===== config.mk =====
export PLATFORM = ihp-sg13g2
export DESIGN_NAME = pushbutton_conditioner
export DESIGN_NICKNAME = d
export VERILOG_FILES = /design/src/rtl/pushbutton_conditioner.sv
export SDC_FILE = /design/constraint.sdc
export NUM_CORES = 1
export LEC_CHECK = 0
export BUFFER_PORTS_ARGS = -buffer_cell sg13g2_buf_2
export CAP_MARGIN = 20
export CORE_MARGIN = 24
export CORE_UTILIZATION = 35
export DETAILED_ROUTE_END_ITERATION = 8
export GPL_ROUTABILITY_DRIVEN = 0
export SLEW_MARGIN = 20
export SYNTH_ARGS = -nofsm -noshare
export SYNTH_HDL_FRONTEND = slang
export SYNTH_SLANG_ARGS = --single-unit

===== constraint.sdc =====
create_clock -name clk_clk -period 2.84 [get_ports clk_clk]
set_input_delay 0.568 -clock clk_clk [delete_from_list [all_inputs] [get_ports clk_clk]]
set_output_delay 0.568 -clock clk_clk [all_outputs]
set_load 0.01 [all_outputs]

===== src/rtl/pushbutton_conditioner.sv =====
// Four-channel pushbutton conditioner: 2-flop synchronizer, debounce filter,
// press/release edge pulses and per-button auto-repeat.
module pushbutton_conditioner #(
    parameter int DEBOUNCE_CYCLES = 500000,
    parameter int REPEAT_DELAY    = 25000000,
    parameter int REPEAT_PERIOD   = 10000000
) (
    input  logic       clk_clk,
    input  logic       reset_reset,
    input  logic [3:0] key_n,
    input  logic [3:0] repeat_en,
    output logic [3:0] pushbuttons_export,
    output logic [3:0] btn_press,
    output logic [3:0] btn_release,
    output logic [3:0] btn_repeat
);

    localparam int DB_W = $clog2(DEBOUNCE_CYCLES);
    localparam int RD_W = $clog2(REPEAT_DELAY);
    localparam int RP_W = $clog2(REPEAT_PERIOD);
    localparam int RC_W = (RD_W > RP_W) ? RD_W : RP_W;

    localparam logic [DB_W-1:0] DB_LAST     = DB_W'(DEBOUNCE_CYCLES - 1);
    localparam logic [RC_W-1:0] DELAY_LAST  = RC_W'(REPEAT_DELAY - 1);
    localparam logic [RC_W-1:0] PERIOD_LAST = RC_W'(REPEAT_PERIOD - 1);

    typedef enum logic [1:0] {
        RELEASED    = 2'd0,
        HOLD_DELAY  = 2'd1,
        HOLD_REPEAT = 2'd2
    } state_t;

    logic [3:0]      sync1_q, sync1_d;
    logic [3:0]      sync2_q, sync2_d;
    logic [3:0]      stable_q, stable_d;
    logic [3:0]      press_q, press_d;
    logic [3:0]      release_q, release_d;
    logic [3:0]      repeat_q, repeat_d;
    logic [DB_W-1:0] db_cnt_q [4];
    logic [DB_W-1:0] db_cnt_d [4];
    logic [RC_W-1:0] rep_cnt_q [4];
    logic [RC_W-1:0] rep_cnt_d [4];
    state_t          state_q [4];
    state_t          state_d [4];

    always_comb begin
        sync1_d   = key_n;
        sync2_d   = sync1_q;
        stable_d  = stable_q;
        press_d   = 4'h0;
        release_d = 4'h0;
        repeat_d  = 4'h0;
        for (int i = 0; i < 4; i++) begin
            db_cnt_d[i]  = db_cnt_q[i];
            rep_cnt_d[i] = rep_cnt_q[i];
            state_d[i]   = state_q[i];
        end

        for (int i = 0; i < 4; i++) begin
            // Counter tracks how long sync2 has disagreed with the debounced level.
            if (sync2_q[i] == stable_q[i]) begin
                db_cnt_d[i] = '0;
            end else if (db_cnt_q[i] == DB_LAST) begin
                db_cnt_d[i]  = '0;
                stable_d[i]  = sync2_q[i];
                press_d[i]   = ~sync2_q[i];
                release_d[i] = sync2_q[i];
            end else begin
                db_cnt_d[i] = db_cnt_q[i] + DB_W'(1);
            end

            unique case (state_q[i])
                RELEASED: begin
                    if (press_d[i]) begin
                        state_d[i]   = HOLD_DELAY;
                        rep_cnt_d[i] = '0;
                    end
                end
                HOLD_DELAY: begin
                    // Release wins over a coincident terminal count.
                    if (release_d[i]) begin
                        state_d[i]   = RELEASED;
                        rep_cnt_d[i] = '0;
                    end else if (rep_cnt_q[i] == DELAY_LAST) begin
                        if (repeat_en[i]) begin
                            repeat_d[i]  = 1'b1;
                            rep_cnt_d[i] = '0;
                            state_d[i]   = HOLD_REPEAT;
                        end
                    end else begin
                        rep_cnt_d[i] = rep_cnt_q[i] + RC_W'(1);
                    end
                end
                HOLD_REPEAT: begin
                    if (release_d[i]) begin
                        state_d[i]   = RELEASED;
                        rep_cnt_d[i] = '0;
                    end else if (rep_cnt_q[i] == PERIOD_LAST) begin
                        if (repeat_en[i]) begin
                            repeat_d[i]  = 1'b1;
                            rep_cnt_d[i] = '0;
                        end
                    end else begin
                        rep_cnt_d[i] = rep_cnt_q[i] + RC_W'(1);
                    end
                end
                default: begin
                    state_d[i]   = RELEASED;
                    rep_cnt_d[i] = '0;
                end
            endcase
        end
    end

    always_ff @(posedge clk_clk) begin
        if (reset_reset) begin
            sync1_q   <= 4'hF;
            sync2_q   <= 4'hF;
            stable_q  <= 4'hF;
            press_q   <= 4'h0;
            release_q <= 4'h0;
            repeat_q  <= 4'h0;
            for (int i = 0; i < 4; i++) begin
                db_cnt_q[i]  <= '0;
                rep_cnt_q[i] <= '0;
                state_q[i]   <= RELEASED;
            end
        end else begin
            sync1_q   <= sync1_d;
            sync2_q   <= sync2_d;
            stable_q  <= stable_d;
            press_q   <= press_d;
            release_q <= release_d;
            repeat_q  <= repeat_d;
            for (int i = 0; i < 4; i++) begin
                db_cnt_q[i]  <= db_cnt_d[i];
                rep_cnt_q[i] <= rep_cnt_d[i];
                state_q[i]   <= state_d[i];
            end
        end
    end

    assign pushbuttons_export = stable_q;
    assign btn_press          = press_q;
    assign btn_release        = release_q;
    assign btn_repeat         = repeat_q;

endmodule


Word level (Yosys, flattened, before mapping)
Memories as Yosys holds them, arrays and structs flattened.
Cells that the tools add are included.
{"block": "word_totals", "regBits": 24, "ramBits": 184, "input_bits": 10, "wordCells": 187, "memories": 3}
{"memory": "rep_cnt_q", "depth": 4, "width": 25, "read_ports": 4, "rd_clocked_by_memory_dff": 0, "write_ports": 4, "line": "41", "rtl": "logic [RC_W-1:0] rep_cnt_q [4];"}
{"memory": "db_cnt_q", "depth": 4, "width": 19, "read_ports": 4, "rd_clocked_by_memory_dff": 0, "write_ports": 4, "line": "39", "rtl": "logic [DB_W-1:0] db_cnt_q [4];"}
{"memory": "state_q", "depth": 4, "width": 2, "read_ports": 4, "rd_clocked_by_memory_dff": 0, "write_ports": 4, "line": "43", "rtl": "state_t state_q [4];"}
{"block": "classes", "addsub": 8, "eq_ne": 24, "n_mux": 115, "bitwise_logic": 20, "n_reduce_logical": 8}
{"operator": "$mux 25", "n": 28}
{"operator": "$pmux 25 s3", "n": 4}
{"operator": "$mux 19", "n": 12}
{"operator": "$add 25x1->25 const B", "n": 4}
{"operator": "$eq 25x24->1 const B", "n": 4}
{"operator": "$eq 25x25->1 const B", "n": 4}
{"operator": "$add 19x1->19 const B", "n": 4}
{"operator": "$eq 19x19->1 const B", "n": 4}
{"operator": "$mux 2", "n": 24}
{"operator": "$mux 1", "n": 39}
{"operator": "$pmux 2 s3", "n": 4}
{"operator": "$or 1x1->1", "n": 12}
{"operator": "$eq 2x1->1 const B", "n": 4}
{"operator": "$eq 2x2->1 const B", "n": 4}
{"operator": "$logic_not 2->1", "n": 4}
{"operator": "$not 1->1", "n": 8}
{"operator": "$pmux 1 s2", "n": 4}
{"operator": "$reduce_and 2->1", "n": 4}
{"operator": "$eq 1x1->1", "n": 4}

Longest topological paths before layout
Gate-level depths: netlist of the first run.
{"block": "logic_depth", "ltp_word": 6, "ltp_mapped": 12, "mapped_depth_nobuf": 7}

Least setup slack after synthesis of the first run
No wires, ideal clock.
{"block": "synth_path", "kind": "register -> register", "start": "memory db_cnt_q[1][15] in the netlist's numbering", "end": "memory rep_cnt_q[1][9] in the netlist's numbering", "setup_ns": 0.124, "arrival_time_ns": 1.463, "required_time_ns": 2.716, "setup_slack_ns": 1.253, "stages_incl_launch_ff": 11, "path_buffers": 3, "synth_period_minus_slack_ns": 1.587, "path_cell_list": "dfrbpq_1 nand4_1 or4_1 buf_1 or4_1 buf_1 and3_1 buf_1 a21o_1 a221oi_1 nor2_1"}
{"element": "start: declaration", "line": "39"}
{"element": "end: declaration", "line": "41"}

==> results of run 1 <==
[cells in the final DEF (no fill, tap or decap)]
cell type / synthesis / routed
a21o_1: 16 / 16
a21oi_1: 81 / 81
a21oi_2: 7 / 7
a221oi_1: 38 / 38
a22oi_1: 11 / 11
and2_1: 46 / 46
and3_1: 12 / 12
and4_1: 25 / 25
buf_1: 98 / 45
buf_16: 0 / 28
buf_2: 19 / 26
buf_8: 1 / 5
dfrbpq_1: 208 / 208
inv_1: 76 / 76
mux2_1: 2 / 2
nand2_1: 103 / 103
nand2b_1: 47 / 47
nand3_1: 68 / 68
nand3b_1: 17 / 17
nand4_1: 55 / 55
nor2_1: 191 / 191
nor2_2: 3 / 3
nor2b_1: 24 / 24
nor3_1: 51 / 51
nor3_2: 3 / 3
nor4_1: 29 / 29
nor4_2: 8 / 8
o21ai_1: 92 / 92
or2_1: 35 / 35
or2_2: 1 / 1
or3_1: 9 / 9
or4_1: 10 / 10
tiehi: 1 / 208
xnor2_1: 36 / 36
xor2_1: 37 / 37
[through the flow]
stage	cell area, sq um	hold WS [ns]	instances
after global placement	23080	0.2696	1620
after global routing	24470	0.2935	1653
after floorplan	23440	0.2591	1668
after detailed placement	23080	0.2758	1620
final	24470	0.2816	1653
after CTS	24470	0.2866	1653
[kinds of logic after synthesis]
| kind of cell | Yosys count | share of synthesized area, % |
|---|---|---|
| and+or+nand+nor | 737 | 30.83 |
| AOI/OAI and AO/OA | 245 | 11.60 |
| DFF | 208 | 46.45 |
| buffers and inverters | 195 | 6.087 |
| xor gates and xnor gates | 73 | 4.830 |
| muxes | 2 | 0.1654 |
| other | 1 | 0.03308 |
[worst paths after layout]
check / end / start / cells past startpoint
worst max-delay path: rep_cnt_q[2][11]$_SDFFE_PP0P_ / db_cnt_q[2][15]$_SDFF_PP0_ / 7
worst min-delay path: sync2_q[3]$_SDFF_PP1_ / sync1_q[3]$_SDFF_PP1_ / 1
worst max register to register: rep_cnt_q[2][11]$_SDFFE_PP0P_ / db_cnt_q[2][15]$_SDFF_PP0_ / 7
worst min register to register: sync2_q[3]$_SDFF_PP1_ / sync1_q[3]$_SDFF_PP1_ / 1
[flip-flops by register name (all words and copies together), names as in the netlist]
name / count
btn_repeat: 4
btn_release: 4
btn_press: 4
rep_cnt_q: 100
state_q: 8
pushbuttons_export: 4
db_cnt_q: 76
sync1_q: 4
sync2_q: 4
[Yosys cell counts (3+ instances only)]
cell type / number / area, sq um
nand4_1: 55 / 598.8
nand2_1: 103 / 747.5
a21oi_1: 81 / 734.8
nor4_1: 29 / 315.7
a221oi_1: 38 / 551.6
and2_1: 46 / 417.3
nor2_2: 3 / 32.66
inv_1: 76 / 413.7
o21ai_1: 92 / 834.6
buf_1: 98 / 711.2
nand3b_1: 17 / 215.9
or2_1: 35 / 317.5
and4_1: 25 / 362.9
dfrbpq_1: 208 / 10190
nor2b_1: 24 / 217.7
xnor2_1: 36 / 522.5
a21oi_2: 7 / 101.6
nor3_2: 3 / 48.99
and3_1: 12 / 152.4
nand2b_1: 47 / 426.4
nor3_1: 51 / 462.7
nor4_2: 8 / 174.2
nand3_1: 68 / 616.9
a22oi_1: 11 / 119.3
or4_1: 10 / 145.2
or3_1: 9 / 114.3
xor2_1: 37 / 537.1
a21o_1: 16 / 203.2
nor2_1: 191 / 1386
buf_2: 19 / 172.4
[layer usage]
metal   share of wire [%]  global-route usage (%)  vias up
Metal5              0.053                 0.01155        -
Metal4                2.5                 0.01439        2
Metal3                 44                   8.948      189
Metal2                 53                   13.53     4526
Metal1                  -                       -     5366
[final cells by class]
cell class              instances  share of cell area [%]
multi-input cells            1057                   42.53
inverters                      76                   1.691
flip-flops and latches        208                   41.64
repair buffers                 71                   2.299
tie cells                     208                   6.169
clock buffers                  33                   5.673
[power breakdown]
group          switching (W)  total [W]  internal, W
clock network       0.000851    0.00241      0.00155
logic               0.000102   0.000134    0.0000311
registers         0.00000937    0.00398      0.00397
[worst reg2reg max path, stage by stage, from the launching register on]
cell and delay (ns):
dfrbpq_1 0.21, nand3_1 0.12, nor4_1 0.37, nand4_1 0.49, nand2_1 0.31, nor2_1 0.22
a21o_1 0.15, a21o_1 0.11
==> flow_metrics.tcl, run 1 <==
set metrics [dict create \
    status "completed" \
    grt_pass1_wl_mm 62.12 \
    die_w_microns 298.4 \
    power.total_w 0.006521 \
    cts_num_sinks 208 \
    dieArea_sq_um 89020 \
    grtUsageTotal_pct 5.514 \
    routed_via_density 6.100 \
    synth.distinct_cells 35 \
    first_pass_iters 5 \
    hold_path_class "register to register" \
    regToRegSetupSlack_ns 0.73 \
    crit_required_ns 3.03 \
    io_pins 26 \
    port_buffers 25 \
    postCtsResizedCells 0 \
    fin_crit_sh_pct 74.25 \
    ant_nets 0 \
    max_stage_delay_ns 0.49 \
    num_vias 10080 \
    totalNegativeSetupSlack_ns 0 \
    start_util_pct 35.70 \
    synthCells 1461 \
    clock_path_buffers 3 \
    hold_buffers 0 \
    max_slew.worst_pin.slew_ns 0.6644 \
    fill_cells 3886 \
    relSlewSlack_pct 73.50 \
    multi_input_area_sq_um 10410 \
    synth_ff_type "dfrbpq_1" \
    seq_area_sq_um 10190 \
    metal3WireLength_mm 16.73 \
    timing.final.ws_setup_ns 0.7313 \
    dp_hpwl_mm 28.89 \
    syn2layout_area_growth_pct 11.54 \
    postLayoutCoreUtil_pct 39.82 \
    cp_slowest_cell "nand4_1" \
    worstSetupPathType "register to register" \
    startpoint_type "register" \
    dr_wl_metal4_microns 957 \
    maxCapViolations 0 \
    tap_cells 0 \
    finalSetupViolCount 0 \
    final.min_clock_period_ns 2.109 \
    cts_buffers 31 \
    endpoint_kind "register" \
    drc 0 \
    crit_arrival_ns 2.29 \
    cts_tree "built" \
    syn_avg_cell_area_sq_um 15.02 \
    num-nets-final 1663 \
    final-hold-violation-count 0 \
    rsz0062_at_grt "false" \
    crit_family "simple AND/OR/NAND/NOR gates" \
    slew_viol_final 0 \
    powerDensity_nw_per_um2 266.5 \
    htreeDepth 2 \
    gr-total-overflow 0 \
    drt-metal2-wl_mm 19.93 \
    post-cts-setup-buffers 0 \
    crit_buf_inv 0 \
    peakVddDrop_mv 3.007 \
    syn_area_sq_um 21940 \
    wire_per_inst_microns 22.77 \
    cts_root_buf "buf_8" \
    p_leak_nw 2389 \
    antenna_found_initial 0 \
    placementRows 65 \
    drive_above_1_share_pct 4.900 \
    cp_max_fo 8 \
    antennaDiodeCount 0 \
    yosysWarnings 1 \
    grt_max_degree 9 \
    dpl_worst_slack_ns 0.8156 \
    drt_wl_total_mm 37.64 \
    cp_common_cell "a21o_1" \
    seq_area_frac_synth_pct 46.45 \
    fmax_ghz 0.4742 \
    drv_fanout 0 \
    path_clk_slew_ns 0.03 \
    core_area_sq_um 61440 \
    first_iter_violations 503 \
    worstPathCellList "nand3_1, nor4_1, nand4_1, nand2_1, nor2_1, a21o_1, a21o_1" \
    grt_pass1_vias 10180 \
    clock_skew_ns 0.008607 \
    ys_ff_latch 208 \
    clock_latency_ns 0.31 \
    dieHeight_microns 298.4 \
]
(Power assumes the default switching activity.)
==> run 2, diff against run 1 <==
Settings changed: ABC_AREA set to 1.
Clock period 2.84 ns to 1.7 ns, I/O delays scaled along.
==> flow_metrics.tcl, run 2 <==
set metrics [dict create \
    status "completed" \
    finalSetupViolCount 0 \
    worstSetupPathType "register to register" \
    cts_buffers 31 \
    syn_avg_cell_area_sq_um 13.96 \
    synthCells 1504 \
    start_util_pct 35.45 \
    gr-total-overflow 0 \
    layout_commonest_cell "inv_1" \
    cts_tree "built" \
    fmax_ghz 0.6024 \
    synth.distinct_cells 32 \
    final-hold-violation-count 0 \
    cts_root_buf "buf_8" \
    hold_path_class "primary input to register" \
    reg2regPathDepth 11 \
    power.total_w 0.01407 \
    yosysMostFrequentCell "inv_1" \
    multi_input_area_sq_um 9429 \
    grt_pass1_vias 10330 \
    cts_num_sinks 208 \
    io_pins 26 \
    htreeDepth 2 \
    num_vias 10660 \
    num-nets-final 1922 \
    syn2layout_area_growth_pct 21.66 \
    synth_top_area_share_pct 48.53 \
    synth.area.top_cells "dfrbpq_1, nor2_1, nand2_1" \
    drc 0 \
    min_path_cells 2 \
    dieHeight_microns 292.9 \
    layout_common_cells "inv_1, tiehi, dfrbpq_1" \
    final.min_clock_period_ns 1.660 \
    drt_wl_total_mm 37.75 \
    regToRegStartpoint "rep_cnt_q[0][2]$_SDFFE_PP0P_" \
    max_slew.worst_pin.slew_ns 0.3193 \
    startpoint_type "register" \
    synth_ff_type "dfrbpq_1" \
    rsz0062_at_grt "true" \
    ys_ff_latch 208 \
    grtUsageTotal_pct 5.650 \
    ant_nets 0 \
    largest_register_ffs 100 \
    dieArea_sq_um 85810 \
    regToRegSetupSlack_ns 0.04 \
    peakVddDrop_mv 10.92 \
    seq_area_sq_um 10220 \
    grt_pass1_wl_mm 60.83 \
    clock_skew_ns 0.008858 \
    first_iter_violations 535 \
    die_w_microns 292.9 \
    powerDensity_nw_per_um2 550.8 \
    crit_arrival_ns 1.81 \
    totalNegativeSetupSlack_ns 0 \
    min_from "key_n[1]" \
    antennaDiodeCount 0 \
    tap_cells 0 \
    dp_hpwl_mm 28.72 \
    placementRows 64 \
    r2r_end "rep_cnt_q[0][9]$_SDFFE_PP0P_" \
    relSlewSlack_pct 87.27 \
    drv_fanout 0 \
    yosysWarnings 1 \
    fin_crit_sh_pct 97.65 \
    core_area_sq_um 59220 \
    clock_latency_ns 0.30 \
    crit_required_ns 1.85 \
    path_clk_slew_ns 0.03 \
    clock_path_buffers 3 \
    maxCapViolations 0 \
    cp_max_fo 4 \
    drive_above_1_share_pct 11.45 \
    p_leak_nw 2199 \
    grt_max_degree 9 \
    largest-register "rep_cnt_q" \
    port_buffers 25 \
    syn_area_sq_um 21000 \
    fill_cells 3673 \
    routed_via_density 5.576 \
    seq_area_frac_synth_pct 48.53 \
    antenna_found_initial 0 \
    ys_top_cells_by_count "inv_1, dfrbpq_1, nor2_1, nand2_1, a21oi_1" \
    slew_viol_final 0 \
    hold_end "sync1_q[1]$_SDFF_PP1_" \
    yosys.area.top_type "dfrbpq_1" \
    top_regs "rep_cnt_q x100, db_cnt_q x76, state_q x8" \
    first_pass_iters 5 \
    endpoint_kind "register" \
    wire_per_inst_microns 19.75 \
]
## run 2: cells by family after synthesis
| kind of cell | share of synthesized area, % |
|---|---|
| simple gates | 32.10 |
| compound gates | 10.91 |
| flops | 48.53 |
| other cells | 0.03457 |
| xor+xnor | 0.8296 |
| buf+inv | 7.596 |
## run 2: area by class of cell
class	instances	share of cell area, %
Clock buffer	33	5.434
Tie cell	208	5.910
Inverter	224	4.809
Sequential cell	208	40.00
Multi-Input combinational cell	1022	36.91
Timing Repair Buffer	217	6.939
## run 2: timing repair
item | in CTS | in global routing
gates resized for setup | 2 | 79
endpoints found under the setup margin | 7 | 114
hold buffers | 0 | 0
setup buffers | 10 | 59
pin swaps | 7 | 38
## run 2: power breakdown
part | total [W] | internal, W | switching (W)
registers | 0.00775 | 0.00740 | 0.000353
clock network | 0.00399 | 0.00259 | 0.00139
logic | 0.00233 | 0.000806 | 0.00152
total | 0.0141 | 0.0108 | 0.00327
## run 2: worst max path at each step
stage | depth (start not counted) | start | slack [ns] | to
final | 11 | rep_cnt_q[0][2]$_SDFFE_PP0P_ | 0.04 | rep_cnt_q[0][9]$_SDFFE_PP0P_
after global routing | 15 | db_cnt_q[2][1]$_SDFF_PP0_ | -0.08 | db_cnt_q[2][16]$_SDFF_PP0_
after CTS | 15 | db_cnt_q[2][0]$_SDFF_PP0_ | 0.007 | db_cnt_q[2][16]$_SDFF_PP0_
after detailed placement | 16 | db_cnt_q[2][0]$_SDFF_PP0_ | -0.04 | db_cnt_q[2][17]$_SDFF_PP0_
after global placement | 16 | db_cnt_q[3][0]$_SDFF_PP0_ | 0.04 | db_cnt_q[3][17]$_SDFF_PP0_
after floorplan | 15 | db_cnt_q[0][0]$_SDFF_PP0_ | 0.15 | db_cnt_q[0][17]$_SDFF_PP0_
## run 2: worst max-delay path, stage by stage, from the launching register on
cell and delay, ns:
dfrbpq_2 0.19, nand3_1 0.11, nor2b_1 0.11, nand4_1 0.20, buf_2 0.14, inv_2 0.04, nand4_1 0.14, nand2b_1 0.16
nor3_2 0.13, nor2_2 0.06, buf_4 0.09, a221oi_1 0.15
## run 2: through the flow
step	cells	setup slack, ns	hold WS, ns	area (sq um)	utilization [%]
6_report	1912	0.03993	0.1967	25540	43.13
5_1_grt	1912	-0.08374	0.1643	25540	43.13
4_1_cts	1853	0.007186	0.1688	24780	41.84
3_5_place_dp	1810	-0.03560	0.2672	23310	39.36
3_3_place_gp	1810	0.04012	0.2558	23310	39.36
2_1_floorplan	1711	0.1471	0.2456	22500	-
## run 2: routing by layer
| layer | GRT usage [%] | up-vias | wire [microns] |
|---|---|---|---|
| Metal1 | - | 5775 | - |
| Metal2 | 14.64 | 4681 | 21240 |
| Metal3 | 8.572 | 204 | 15440 |
| Metal4 | 0 | 2 | 1036 |
| Metal5 | 0 | - | 42 |
==> run 3, diff against run 2 <==
Settings changed: CORE_UTILIZATION 35 to 50, PLACE_DENSITY set to 0.71.
==> flow_metrics.tcl, run 3 (synthesized netlist as in run 2, its figures left out) <==
set metrics [dict create \
    start_util_pct 51.25 \
    first_pass_iters 4 \
    hold_buffers 0 \
    grt_max_degree 9 \
    power.total_w 0.01394 \
    fill_cells 2143 \
    port_buffers 25 \
    dp_hpwl_mm 27.80 \
    top_regs "rep_cnt_q x100, db_cnt_q x76, state_q x8" \
    status "completed" \
    grt_pass1_vias 10200 \
    antennaDiodeCount 0 \
    num-nets-final 1923 \
    critPathCapture "db_cnt_q[0][7]$_SDFF_PP0_" \
    min_from "key_n[0]" \
    drt_wl_total_mm 36.90 \
    final-hold-violation-count 0 \
    cts_buffers 31 \
    regToRegSetupSlack_ns 0.02 \
    cp_max_fo 3 \
    worstSetupPathType "register to register" \
    drive_above_1_share_pct 11.55 \
    layout_common_cells "inv_1, tiehi, dfrbpq_1" \
    maxCapViolations 0 \
    slew_viol_final 0 \
    clkPwrFrac_pct 28.4 \
    max_stage_delay_ns 0.19 \
    layout_commonest_cell "inv_1" \
    crit_path_start "db_cnt_q[0][0]$_SDFF_PP0_" \
    combPwrFrac_pct 16.0 \
    wire_per_inst_microns 19.29 \
    worstPathCellList "nand2_2, nor2b_2, nand2_2, nor2b_2, nand2_2, nor2b_2, buf_1, buf_1, buf_1, buf_1, buf_1, buf_1, buf_1, buf_1, buf_1, buf_1, buf_1, nor2_1, nor3_1" \
    max_slew.worst_pin.slew_ns 0.3042 \
    tap_cells 0 \
    p_leak_nw 1080 \
    power_switching_w 0.003195 \
    reg2regPathDepth 19 \
    first_iter_violations 662 \
    peakVddDrop_mv 13.18 \
    core_area_sq_um 40970 \
    power_frac_seq_pct 55.6 \
    antenna_found_initial 0 \
    crit_required_ns 1.87 \
    drv_fanout 0 \
    regToRegStartpoint "db_cnt_q[0][0]$_SDFF_PP0_" \
    clock_path_buffers 3 \
    cts_root_buf "buf_8" \
    fmax_ghz 0.5963 \
    die_w_microns 252.9 \
    grt_pass1_wl_mm 58.99 \
    ant_nets 0 \
    netSwitchingFraction_pct 22.91 \
    dieArea_sq_um 63970 \
    largest-register "rep_cnt_q" \
    cts_num_sinks 208 \
    final.min_clock_period_ns 1.677 \
    clock_skew_ns 0.01145 \
    grtUsageTotal_pct 7.249 \
    startpoint_type "register" \
    cp_common_cell "buf_1" \
    powerDensity_nw_per_um2 546.3 \
    syn2layout_area_growth_pct 21.56 \
    p_int_w 0.01075 \
    gr-total-overflow 0 \
    dieHeight_microns 252.9 \
    hold_path_class "primary input to register" \
    rsz0062_at_grt "true" \
    clock_latency_ns 0.30 \
    num_vias 10740 \
    finalSetupViolCount 0 \
    hold_ws_ns 0.2038 \
    cp_slowest_cell "dfrbpq_2" \
    fin_crit_sh_pct 98.65 \
    placementRows 53 \
    path_clk_slew_ns 0.03 \
    routed_via_density 5.614 \
    relSlewSlack_pct 87.87 \
    largest_register_ffs 100 \
    crit_arrival_ns 1.84 \
    io_pins 26 \
    htreeDepth 2 \
    r2r_end "db_cnt_q[0][7]$_SDFF_PP0_" \
    cts_tree "built" \
    endpoint_kind "register" \
    drc 0 \
]
[run 3: cell types whose count changed in the layout (fill, tap and decap cells not counted), sizes merged]
cell,previous run,this run
buf,250,251
[run 3: metal layers]
metal / GRT usage [%] / up-vias / wire length, microns
Metal5: 0 / - / 24
Metal4: 0.04703 / 2 / 1710
Metal3: 10.88 / 308 / 14800
Metal2: 18.93 / 4667 / 20370
Metal1: - / 5763 / -
[run 3: layout make-up]
type                       instances  area [sq um]  area share [%]
clock buffer                      33          1388           5.438
inverter                         224          1236           4.841
multi-input combinational       1022          9469           37.10
sequential                       208         10220           40.02
tie                              208          1510           5.915
timing repair buffer             218          1706           6.682
[run 3: power by group through the flow]
stage / combinational, W / sequential [W] / clock, W
global placement: 0.00206 / 0.00779 / 0
CTS: 0.00211 / 0.00774 / 0.00402
finish: 0.00223 / 0.00775 / 0.00396
floorplan: 0.00156 / 0.00763 / 0
global route: 0.00253 / 0.00781 / 0.00419
detailed placement: 0.00210 / 0.00780 / 0
[run 3: metrics by stage]
stage / instance area, sq um / worst slack, ns / TNS [ns] / instances / utilization [%]
3_5_place_dp: 23160 / -0.02658 / -0.07758 / 1794 / 56.53
3_3_place_gp: 23160 / 0.05025 / 0 / 1794 / 56.53
4_1_cts: 24610 / 0.001520 / 0 / 1834 / 60.08
5_1_grt: 25520 / -0.1514 / -2.540 / 1913 / 62.30
2_1_floorplan: 22500 / 0.1471 / 0 / 1711 / -
6_report: 25520 / 0.02291 / 0 / 1913 / 62.30
[run 3: worst min path at each step]
stage	slack [ns]	depth (start not counted)	end
2_1_floorplan	0.25	1	db_cnt_q[1][0]$_SDFF_PP0_
3_3_place_gp	0.25	1	sync2_q[1]$_SDFF_PP1_
3_5_place_dp	0.26	1	sync2_q[1]$_SDFF_PP1_
4_1_cts	0.18	2	sync1_q[2]$_SDFF_PP1_
5_1_grt	0.17	2	sync1_q[0]$_SDFF_PP1_
6_report	0.20	2	sync1_q[0]$_SDFF_PP1_
[run 3: repair_timing]
item | 4_1_cts | 5_1_grt
endpoints found under the setup margin | 5 | 119
setup buffers | 7 | 79
pin swaps | 6 | 47
gates resized for setup | 4 | 89
[run 3: worst max-delay path, delay by kind of cell (launching register included)]
family,cells,cell delay (ns)
buffers and inverters,11,0.84
DFF,1,0.19
and+or+nand+nor,8,0.54
